`src/rtl/rssb_pkg.sv`:
```
// Shared types and helpers for the RSSB sequencer and its datapath partner.
package rssb_pkg;

  typedef enum logic [2:0] {
    IDLE   = 3'd0,
    FETCH  = 3'd1,
    DECODE = 3'd2,
    READ   = 3'd3,
    WRITE  = 3'd4,
    HALT   = 3'd5
  } seq_state_t;

  localparam int DEF_WIDTH = 8;
  localparam int DEF_AW    = 8;

  // Returns {borrow, result}: the extra top bit of the widened difference is the borrow.
  function automatic logic [DEF_WIDTH:0] rssb_sub(input logic [DEF_WIDTH-1:0] mem,
                                                  input logic [DEF_WIDTH-1:0] acc);
    return {1'b0, mem} - {1'b0, acc};
  endfunction

endpackage

```
`src/rtl/rssb_seq_if.sv`:
```
// Data-memory request/ack port between the sequencer (master) and the memory datapath (slave).
interface rssb_seq_if
  import rssb_pkg::*;
#(
  parameter int WIDTH = DEF_WIDTH,
  parameter int AW    = DEF_AW
);
  logic             mem_req;
  logic             mem_we;
  logic [AW-1:0]    mem_addr;
  logic [WIDTH-1:0] mem_wdata;
  logic [WIDTH-1:0] mem_rdata;
  logic             mem_ack;

  modport master (
    output mem_req, mem_we, mem_addr, mem_wdata,
    input  mem_rdata, mem_ack
  );

  modport slave (
    input  mem_req, mem_we, mem_addr, mem_wdata,
    output mem_rdata, mem_ack
  );
endinterface

```
`src/rtl/rssb_alu.sv`:
```
// Combinational reverse subtractor: result = mem - acc, borrow when mem < acc (unsigned).
module rssb_alu #(
  parameter int WIDTH = 8
) (
  input  logic [WIDTH-1:0] i_mem,
  input  logic [WIDTH-1:0] i_acc,
  output logic [WIDTH-1:0] o_result,
  output logic             o_borrow
);
  logic [WIDTH:0] w_diff;

  assign w_diff   = {1'b0, i_mem} - {1'b0, i_acc};
  assign o_result = w_diff[WIDTH-1:0];
  assign o_borrow = w_diff[WIDTH];
endmodule

```
`src/rtl/rssb_seq.sv`:
```
// RSSB instruction sequencer: fetches operand address from ROM, then read-modify-writes
// data memory over a req/ack port; at most one request outstanding, any number of wait states.
module rssb_seq
  import rssb_pkg::*;
#(
  parameter int            WIDTH     = DEF_WIDTH,
  parameter int            AW        = DEF_AW,
  parameter logic [AW-1:0] HALT_ADDR = {AW{1'b1}}
) (
  input  logic             clk,
  input  logic             rst,
  input  logic             start,
  output logic [AW-1:0]    rom_addr,
  input  logic [AW-1:0]    rom_data,
  rssb_seq_if.master       bus,
  output logic [WIDTH-1:0] acc,
  output logic [AW-1:0]    pc,
  output logic             busy,
  output logic             halted
);
  localparam logic [2:0] S_IDLE   = IDLE;
  localparam logic [2:0] S_FETCH  = FETCH;
  localparam logic [2:0] S_DECODE = DECODE;
  localparam logic [2:0] S_READ   = READ;
  localparam logic [2:0] S_WRITE  = WRITE;
  localparam logic [2:0] S_HALT   = HALT;

  logic [2:0]       r_state;
  logic [AW-1:0]    r_pc;
  logic [WIDTH-1:0] r_acc;
  logic [AW-1:0]    r_op;
  logic             r_req;
  logic             r_we;
  logic [WIDTH-1:0] r_wdata;
  logic             r_borrow;
  logic             r_busy;
  logic             r_halted;

  logic [WIDTH-1:0] w_result;
  logic             w_borrow;

  rssb_alu #(.WIDTH(WIDTH)) u_alu (
    .i_mem    (bus.mem_rdata),
    .i_acc    (r_acc),
    .o_result (w_result),
    .o_borrow (w_borrow)
  );

  // The latched operand doubles as the memory address for both halves of the RMW.
  assign bus.mem_req   = r_req;
  assign bus.mem_we    = r_we;
  assign bus.mem_addr  = r_op;
  assign bus.mem_wdata = r_wdata;
  assign rom_addr      = r_pc;
  assign pc            = r_pc;
  assign acc           = r_acc;
  assign busy          = r_busy;
  assign halted        = r_halted;

  always_ff @(posedge clk or posedge rst) begin
    if (rst) begin
      r_state  <= S_IDLE;
      r_pc     <= '0;
      r_acc    <= '0;
      r_op     <= '0;
      r_req    <= 1'b0;
      r_we     <= 1'b0;
      r_wdata  <= '0;
      r_borrow <= 1'b0;
      r_busy   <= 1'b0;
      r_halted <= 1'b0;
    end else begin
      case (r_state)
        S_IDLE: begin
          if (start) begin
            r_state <= S_FETCH;
            r_busy  <= 1'b1;
          end
        end
        S_FETCH: r_state <= S_DECODE;
        S_DECODE: begin
          r_op <= rom_data;
          if (rom_data == HALT_ADDR) begin
            r_state  <= S_HALT;
            r_busy   <= 1'b0;
            r_halted <= 1'b1;
          end else begin
            r_req   <= 1'b1;
            r_we    <= 1'b0;
            r_state <= S_READ;
          end
        end
        S_READ: begin
          // req stays high; only we flips so the write follows without a bubble
          if (bus.mem_ack) begin
            r_acc    <= w_result;
            r_borrow <= w_borrow;
            r_wdata  <= w_result;
            r_we     <= 1'b1;
            r_state  <= S_WRITE;
          end
        end
        S_WRITE: begin
          if (bus.mem_ack) begin
            r_req   <= 1'b0;
            r_we    <= 1'b0;
            r_pc    <= r_pc + (r_borrow ? AW'(2) : AW'(1));
            r_state <= S_FETCH;
          end
        end
        S_HALT: ;
        default: r_state <= S_IDLE;
      endcase
    end
  end
endmodule

```
`src/flat_wrapper.sv`:
```
// flat-port wrapper written by rule: the top's interface ports become plain ports
module rssb_seq_flat import rssb_pkg::*;
#(
  parameter int            WIDTH     = DEF_WIDTH,
  parameter int            AW        = DEF_AW,
  parameter logic [AW-1:0] HALT_ADDR = {AW{1'b1}}
)
  (clk, rst, start, rom_addr, rom_data, acc, pc, busy, halted, bus_mem_req, bus_mem_we, bus_mem_addr, bus_mem_wdata, bus_mem_rdata, bus_mem_ack);
  rssb_seq_if #(.WIDTH(WIDTH), .AW(AW)) bus_i ();
  input  logic clk;
  input  logic rst;
  input  logic start;
  output logic [AW-1:0] rom_addr;
  input  logic [AW-1:0] rom_data;
  output logic [WIDTH-1:0] acc;
  output logic [AW-1:0] pc;
  output logic busy;
  output logic halted;
  output wire logic [$bits(bus_i.mem_req)-1:0] bus_mem_req;
  output wire logic [$bits(bus_i.mem_we)-1:0] bus_mem_we;
  output wire logic [$bits(bus_i.mem_addr)-1:0] bus_mem_addr;
  output wire logic [$bits(bus_i.mem_wdata)-1:0] bus_mem_wdata;
  input wire logic [$bits(bus_i.mem_rdata)-1:0] bus_mem_rdata;
  input wire logic [$bits(bus_i.mem_ack)-1:0] bus_mem_ack;
  assign bus_mem_req = bus_i.mem_req;
  assign bus_mem_we = bus_i.mem_we;
  assign bus_mem_addr = bus_i.mem_addr;
  assign bus_mem_wdata = bus_i.mem_wdata;
  assign bus_i.mem_rdata = bus_mem_rdata;
  assign bus_i.mem_ack = bus_mem_ack;
  rssb_seq #(.WIDTH(WIDTH), .AW(AW), .HALT_ADDR(HALT_ADDR)) u_core (.clk(clk), .rst(rst), .start(start), .rom_addr(rom_addr), .rom_data(rom_data), .bus(bus_i), .acc(acc), .pc(pc), .busy(busy), .halted(halted));
endmodule
```
`config.mk`:
```
export PLATFORM = asap7
export DESIGN_NAME = rssb_seq_flat
export DESIGN_NICKNAME = d
export VERILOG_FILES = /design/src/rtl/rssb_pkg.sv /design/src/rtl/rssb_seq_if.sv /design/src/rtl/rssb_alu.sv /design/src/rtl/rssb_seq.sv /design/src/flat_wrapper.sv
export SDC_FILE = /design/constraint.sdc
export NUM_CORES = 1
export LEC_CHECK = 0
export BUFFER_PORTS_ARGS = -buffer_cell BUFx2_ASAP7_75t_R
export CORE_MARGIN = 1
export CORE_UTILIZATION = 53
export CORNER = BC
export DETAILED_ROUTE_END_ITERATION = 10
export GPL_TIMING_DRIVEN = 0
export MAX_ROUTING_LAYER = M5
export PLACE_DENSITY = 0.88
export SYNTH_ARGS = -nofsm -noshare
export SYNTH_HDL_FRONTEND = slang
export SYNTH_SLANG_ARGS = --single-unit
```
`constraint.sdc`:
```
# times in ps, capacitances in fF
create_clock -name clk -period 250 [get_ports clk]
set_input_delay 0 -clock clk [delete_from_list [all_inputs] [get_ports clk]]
set_output_delay 0 -clock clk [all_outputs]
set_load 2 [all_outputs]
```
Word level (Yosys, flattened, before mapping)
Cells that the tools add are included.
{"block": "classes", "addsub": 2, "eq_ne": 11, "n_mux": 15, "bitwise_logic": 1, "n_reduce_logical": 11}
{"operator": "3-bit one-hot mux with 6 select lines", "n": 1}
{"operator": "3-bit two-way mux", "n": 4}
{"operator": "8-bit by 8-bit subtractor with 9-bit output", "n": 1}
{"operator": "8-bit adder", "n": 1}
{"operator": "8-bit equality test, second input constant", "n": 1}
{"operator": "2-bit inequality test, second input constant", "n": 4}
{"operator": "4-bit AND reduction", "n": 2}
{"operator": "3-bit by 2-bit equality test with 1-bit output, second input constant", "n": 2}
{"operator": "3-bit equality test, second input constant", "n": 2}
{"operator": "1-bit two-way mux", "n": 6}
{"operator": "2-bit AND reduction", "n": 3}
{"operator": "3-bit AND reduction", "n": 2}
{"operator": "1-bit one-hot mux with 2 select lines", "n": 2}
{"operator": "2-bit nonzero test", "n": 2}
{"operator": "3-bit by 1-bit equality test with 1-bit output, second input constant", "n": 1}
{"operator": "3-bit zero test", "n": 1}
{"operator": "1-bit one-hot mux with 3 select lines", "n": 1}
{"operator": "3-bit nonzero test", "n": 1}
{"operator": "2-bit two-way mux", "n": 1}
{"operator": "2-bit by 1-bit inequality test with 1-bit output, second input constant", "n": 1}
{"operator": "1-bit NOT", "n": 1}
{"block": "totals", "register_bits": 32, "input_bits": 20, "output_inout_bits": 44, "word_cells": 49}

Depth between registers and ports, before layout
Gate-level depths: netlist (run 1).
{"block": "depth", "word_depth": 3, "mapped_depth": 7, "ltp_nobuf": 7}

Modules after synthesis
Synthesis (run 1) repeated with hierarchy kept, for this count alone.
{"block": "hier_totals", "cells_unflattened": 221, "hier_area_um2": 29.889}
{"module": "rssb_seq", "n_inst": 1, "cells_per_inst": 168, "area_per_inst_um2": 23.751, "seq_area_each_um2": 12.131}
{"module": "rssb_alu", "n_inst": 1, "cells_per_inst": 53, "area_per_inst_um2": 6.138, "seq_area_each_um2": 0.000}

Worst setup path before layout (run 1)
OpenSTA, ideal clock, no wires.
{"block": "synth_path", "kind": "register to register", "startpoint": "register u_core.r_state[1]", "endpoint": "register u_core.r_pc[7], in the netlist u_core.pc[7]", "setup_time_ps": 15.4, "arrival_time_ps": 192.0, "required_time_ps": 234.6, "slack_ps": 42.7, "path_stages_with_launch": 7, "n_path_buf": 0, "synth_period_minus_slack_ps": 207.3, "path_cell_list": "DFFASRHQNx1 > INVx2 > OR4x2 > OR2x6 > OR4x2 > OR3x2 > XNOR2x1"}
{"block": "synth_via", "elab_chain_len": 2}
{"element": "start: declaration", "line": "rssb_seq.sv:28", "text": "logic [2:0] r_state;"}
{"element": "start signal: assignment", "line": "rssb_seq.sv:62", "text": "r_state <= S_IDLE;"}
{"element": "start signal: assignment", "line": "rssb_seq.sv:76", "text": "r_state <= S_FETCH;"}
{"element": "start signal: assignment", "line": "rssb_seq.sv:80", "text": "S_FETCH: r_state <= S_DECODE;"}
{"element": "3-bit equality test", "line": "rssb_seq.sv:73", "text": "case (r_state)"}
{"element": "2-bit AND reduction (no source line)"}
{"element": "end signal: assignment", "line": "rssb_seq.sv:107", "text": "r_pc <= r_pc + (r_borrow ? AW'(2) : AW'(1));"}
{"element": "end: declaration", "line": "rssb_seq.sv:29", "text": "logic [AW-1:0] r_pc;"}
No other way between the ends.
A chain may end at the register's enable or synchronous reset.

Worst setup path in the final report (run 1)
Same ends and word-level chain as after synthesis.

==> results of run 1 <==
-- metal layers --
metal  wire, um  global-route usage  vias to the layer above
M1            -                   -                      881
M2          192               0.164                     1204
M3          298               0.166                      144
M4           51              0.0319                       50
M5           41              0.0401                        0
M6            0                   -                        0
M7            0                   -                        -
-- registers in the layout, indices dropped and copies added (netlist names) --
register	cells
u_core.bus.mem_addr	8
u_core.r_borrow	1
u_core.acc	8
u_core.bus.mem_we	1
u_core.r_state	3
u_core.bus.mem_req	1
u_core.busy	1
u_core.pc	8
u_core.halted	1
-- report_power, final --
part,internal (W),switching (W)
Sequential,0.000304,0.0000762
Clock,0.0000589,0.0000636
Combinational,0.000440,0.000347
-- placed cells by master (no fill, tap or decap), types with 3 or more instances in the layout --
master and n:
AND2x2 13, NAND2x1 3, OAI21x1 4, DFFASRHQNx1 32
MAJx2 3, TIEHIx1 32, INVx1 34, AND3x1 6
AO21x1 21, OA21x2 14, XNOR2x2 16, OR2x2 4
BUFx2 118, AOI21x1 4, OA211x2 4
-- logic make-up (layout without fill, tap and decap cells) --
kind of cell	after synthesis	after routing	share of synthesized area
simple gates	39	39	0.131
other cells	1	32	0.00152
flops	32	32	0.422
xor+xnor	18	18	0.101
buf+inv	58	156	0.117
fa+ha+maj	4	4	0.0208
compound gates	55	55	0.206
-- worst max-delay path: stages (launching register included) --
cell and delay (ps):
DFFASRHQNx1 61, INVx2 16, OR4x2 35, OR2x6 21, OR4x2 36, OR3x2 29
XNOR2x1 9
-- area by class of cell --
| cell class | instances | share of cell area |
|---|---|---|
| Buffer | 23 | 0.0468 |
| Clock buffer | 7 | 0.0172 |
| Inverter | 35 | 0.0397 |
| Multi-Input combinational cell | 116 | 0.339 |
| Sequential cell | 32 | 0.312 |
| Tap cell | 52 | 0.0390 |
| Tie cell | 32 | 0.0360 |
| Timing Repair Buffer | 91 | 0.170 |
-- through the flow --
stage          worst slack, ps  cell area (sq um)  cells  total power (W)
2_1_floorplan             42.7               30.1    238         0.000953
3_3_place_gp              35.5               36.1    351          0.00111
3_5_place_dp              33.2               36.1    351          0.00113
4_1_cts                   29.6               38.9    388          0.00129
5_1_grt                   24.7               38.9    388          0.00133
6_report                  26.7               38.9    388          0.00129
-- worst paths after layout --
check                                              start                            end  slack, ps  cells after the start
min reg2reg                     u_core.pc[7]$_DFFE_PP0P_       u_core.pc[7]$_DFFE_PP0P_         43                      2
max in group asynchronous                            rst      u_core.halted$_DFFE_PP0P_        210                      2
min in group asynchronous                            rst      u_core.acc[2]$_DFFE_PP0P_         12                      2
min                                                start  u_core.r_state[0]$_DFFE_PP0P_          1                      4
max                        u_core.r_state[1]$_DFFE_PP0P_       u_core.pc[7]$_DFFE_PP0P_         27                      6
max reg2reg                u_core.r_state[1]$_DFFE_PP0P_       u_core.pc[7]$_DFFE_PP0P_         27                      6
-- repair_timing --
action	CTS	global route
setup endpoints to repair	0	0
endpoints found under the hold margin	16	0
hold buffers	30	0
==> results.json, run 1 <==
{
  "die-area_sq_um": 87.7,
  "holdCritPathClass": "input port to flip-flop",
  "rsz0062_at_grt": "false",
  "yosysTopAreaCell": "DFFASRHQNx1",
  "syn_inst": 207,
  "hold_violations": 0,
  "peakVddDrop_v": 0.00574,
  "grt_pass1_vias": 2103,
  "powerDensity_nw_per_um2": 33200,
  "hold_slack_ps": 1.35,
  "vias": 2279,
  "fin_nets": 357,
  "seqCellArea_sq_um": 12.1,
  "cts_setup_buffers": 0,
  "criticalPathCategory": "flip-flop to flip-flop",
  "clk_pin_slew_ps": 22,
  "maxSlewViolCount": 0,
  "drt_wl_total_um": 582,
  "drc": 0,
  "tns_ps": 0,
  "outcome": "complete, no violations",
  "syn_to_final_growth_pct": 35.4,
  "cts_made_buffers": 5,
  "relSlewSlack": 0.383,
  "gp_congestion": 0.552,
  "ys.flop_type": "DFFASRHQNx1",
  "port_buffers": 61,
  "avgSynthCellArea_sq_um": 0.139,
  "final_util": 0.760,
  "synth_top_area_frac": 0.422,
  "ios": 64,
  "wl_per_cell_um": 1.50,
  "ys_seq_area_frac": 0.422,
  "worstPathArrival_ps": 247,
  "start_util": 0.562,
  "synthTopCellsByArea": "DFFASRHQNx1 42%, XNOR2x2 8.9%, AO21x1 6.4%",
  "detail_route.first_pass.iterations": 2,
  "timing.fmax_ghz": 4.48,
  "ys_ff_latch": 32,
  "async_flop_share": 1.00,
  "worstPathMaxFanout": 6,
  "netlist_top_cells_count": "34 x INVx1, 32 x DFFASRHQNx1, 21 x AO21x1, 21 x BUFx2, 16 x XNOR2x2",
  "synth_area_sq_um": 28.7,
  "num-fill-cells": 272,
  "end_kind": "flip-flop",
  "drt-initial-drc-count": 14,
  "grtUsageTotal": 0.107,
  "max-cap-violations": 0,
  "cts_max_path_buffers": 2,
  "start_kind": "flip-flop",
  "core-area_sq_um": 51.2,
  "setup_viol": 0,
  "fin_skew_ps": 2.81,
  "cts-root-buf": "BUFx2",
  "die_x_um": 9.36,
  "period_share": 0.893,
  "grt_pass1_wl_um": 926,
  "min_period_ps": 223,
  "drive_gt1_frac": 0.557,
  "power.leakage_nw": 21.5,
  "clkLatencyLatePin_ps": 37,
  "grt_max_degree": 33,
  "worst_slew_pin_slew_ps": 198,
  "cp.required_ps": 274,
  "core.rowCount": 26,
  "clock_sinks": 32,
  "dp_hpwl_um": 415,
  "via_per_inst": 5.87,
  "num_antenna_cells": 0,
  "antenna_left": 0,
  "gr-total-overflow": 0,
  "cts_tree": "built",
  "post_cts_resized": 0,
  "post-synth-top-count-cell": "INVx1",
  "die_y_um": 9.36,
  "multi_input_comb_area_sq_um": 13.2,
  "ys_warn_count": 1,
  "htree_levels": 2,
  "synth_cell_type_count": 37
}
No activity file was read; power rests on OpenSTA's default activity.
==> run 2: changes to the inputs <==
Settings changed: ABC_AREA set to 1, CORE_UTILIZATION 53 to 54, PLACE_DENSITY 0.88 to 0.89.
==> results.json, run 2 <==
{
  "outcome": "complete, no violations",
  "min_period_ps": 197,
  "num_antenna_cells": 0,
  "rrSetupSlack_ps": 53,
  "cts-root-buf": "BUFx2",
  "netlist_top_cells_count": "45 x INVx1, 32 x DFFASRHQNx1, 26 x NAND2x1",
  "start_kind": "flip-flop",
  "gr-total-overflow": 0,
  "stdcell_area_sq_um": 41.5,
  "rsz0062_at_grt": "false",
  "post_cts_resized": 0,
  "syn_to_final_growth_pct": 32.1,
  "powerDensity_nw_per_um2": 34100,
  "rr_startpoint": "u_core.acc[1]$_DFFE_PP0P_",
  "dp_hpwl_um": 465,
  "drive_gt1_frac": 0.404,
  "layout_commonest_cell": "BUFx2",
  "cp.required_ps": 274,
  "cts_made_buffers": 5,
  "period_share": 0.788,
  "core.rowCount": 27,
  "setup_viol": 0,
  "grtUsageTotal": 0.112,
  "end_kind": "flip-flop",
  "ys_seq_area_frac": 0.386,
  "via_per_inst": 5.57,
  "port_buffers": 63,
  "die-area_sq_um": 92.8,
  "detail_route.first_pass.iterations": 3,
  "die_y_um": 9.63,
  "vias": 2369,
  "cts_tree": "built",
  "synthTopCellsByArea": "DFFASRHQNx1 39%, NAND2x1 7.2%, XOR2x2 7.1%",
  "worstPathMaxFanout": 5,
  "timing.fmax_ghz": 5.07,
  "drt-initial-drc-count": 20,
  "whs_path_depth": 4,
  "topRoutingLayerUsed": "M5",
  "synth_area_sq_um": 31.4,
  "power.leakage_nw": 22.0,
  "antenna_left": 0,
  "synth_cell_type_count": 31,
  "max-cap-violations": 0,
  "r2r_cells": 6,
  "r2r-end": "u_core.acc[4]$_DFFE_PP0P_",
  "peakVddDrop_v": 0.00703,
  "m2_length_um": 203,
  "holdCritPathClass": "input port to flip-flop",
  "clkLatencyLatePin_ps": 36,
  "async_flop_share": 1.00,
  "syn_inst": 244,
  "post-synth-top-count-cell": "INVx1",
  "hold_end": "u_core.acc[1]$_DFFE_PP0P_",
  "avgSynthCellArea_sq_um": 0.129,
  "tns_ps": 0,
  "wl_per_cell_um": 1.39,
  "cts_setup_buffers": 0,
  "htree_levels": 2,
  "cts_max_path_buffers": 2,
  "maxSlewViolCount": 0,
  "yosysTopAreaCell": "DFFASRHQNx1",
  "grt_max_degree": 33,
  "hold_slack_ps": 0.929,
  "criticalPathCategory": "flip-flop to flip-flop",
  "ys_warn_count": 1,
  "relSlewSlack": 0.371,
  "clock_sinks": 32,
  "fin_skew_ps": 2.70,
  "fin_nets": 392,
  "place_area_sq_um": 39.0,
  "ys.flop_type": "DFFASRHQNx1",
  "wl_m3_um": 304,
  "synth_top_area_frac": 0.386,
  "grt_pass1_vias": 2352,
  "layout_common_cells": "111 x BUFx2, 45 x INVx1, 32 x DFFASRHQNx1, 32 x TIEHIx1, 26 x NAND2x1",
  "grt_pass1_wl_um": 1010,
  "die_x_um": 9.63,
  "drt_wl_total_um": 592,
  "hold_violations": 0,
  "gp_congestion": 0.570,
  "ios": 64,
  "start_util": 0.571,
  "routed-wl-m4_um": 51,
  "core-area_sq_um": 55.1,
  "drc": 0,
  "clk_pin_slew_ps": 20,
  "ys_ff_latch": 32,
  "min_from": "bus_mem_rdata[1]",
  "cts_hold_buf": 25,
  "worst_slew_pin_slew_ps": 201,
  "worstPathArrival_ps": 221
}
-- run 2: cell count changes after synthesis, moves of 8 or more --
cell,before,now
XNOR2x2,16,1
NAND2x1,3,26
XOR2x2,1,14
OAI21x1,4,14
OA21x2,14,1
AND3x1,6,14
AND2x2,13,5
INVx1,34,45
NOR2x1,1,22
-- run 2: worst max path at each step --
stage / startpoint / to / slack, ps / cells past startpoint
2_1_floorplan: u_core.acc[1]$_DFFE_PP0P_ / u_core.acc[4]$_DFFE_PP0P_ / 61 / 6
3_3_place_gp: u_core.acc[1]$_DFFE_PP0P_ / u_core.acc[4]$_DFFE_PP0P_ / 58 / 6
3_5_place_dp: u_core.acc[1]$_DFFE_PP0P_ / u_core.acc[4]$_DFFE_PP0P_ / 55 / 6
4_1_cts: u_core.acc[1]$_DFFE_PP0P_ / u_core.acc[4]$_DFFE_PP0P_ / 53 / 6
5_1_grt: u_core.acc[1]$_DFFE_PP0P_ / u_core.acc[6]$_DFFE_PP0P_ / 44 / 7
6_report: u_core.acc[1]$_DFFE_PP0P_ / u_core.acc[4]$_DFFE_PP0P_ / 53 / 6
-- run 2: layer usage --
metal | GRT usage | up-vias
M6 | - | 0
M1 | - | 958
M5 | 0.0322 | 0
M2 | 0.163 | 1253
M7 | - | -
M3 | 0.188 | 120
M4 | 0.0331 | 38
-- run 2: power breakdown --
group	total, W	switching (W)	internal (W)
clock	0.000121	0.0000619	0.0000589
sequential	0.000401	0.0000880	0.000313
combinational	0.000896	0.000469	0.000427
-- run 2: critical path, cell delays in order (launching register included) --
cell and delay [ps]:
DFFASRHQNx1 59, INVx1 21, FAx1 32, INVx1 14, OAI21x1 18, XOR2x2 27
AO21x1 13
-- run 2: cell type report --
| type | count | area (sq um) |
|---|---|---|
| tie | 32 | 1.40 |
| tap | 54 | 1.57 |
| inverter | 49 | 2.26 |
| clock buffer | 7 | 0.671 |
| buffer | 18 | 1.46 |
| fill | 297 | 13.6 |
| multi-input combinational | 144 | 15.6 |
| timing repair buffer | 89 | 6.49 |
| sequential | 32 | 12.1 |
-- run 2: through the flow --
stage	cells	total power [W]	utilization	setup WS, ps
2_1_floorplan	275	0.00109	-	60.6
3_3_place_gp	392	0.00127	0.707	58.5
3_5_place_dp	392	0.00129	0.707	55.3
4_1_cts	424	0.00142	0.752	52.7
5_1_grt	425	0.00147	0.754	43.7
6_report	425	0.00142	0.754	52.9
-- run 2: logic make-up (layout without fill, tap and decap cells) --
group,Yosys count,in the layout,synth area share
fa+ha+maj,2,2,0.0107
xor+xnor,16,16,0.0821
flops,32,32,0.386
other cells,1,32,0.00139
compound gates,47,47,0.166
simple gates,79,79,0.236
buf+inv,67,163,0.118
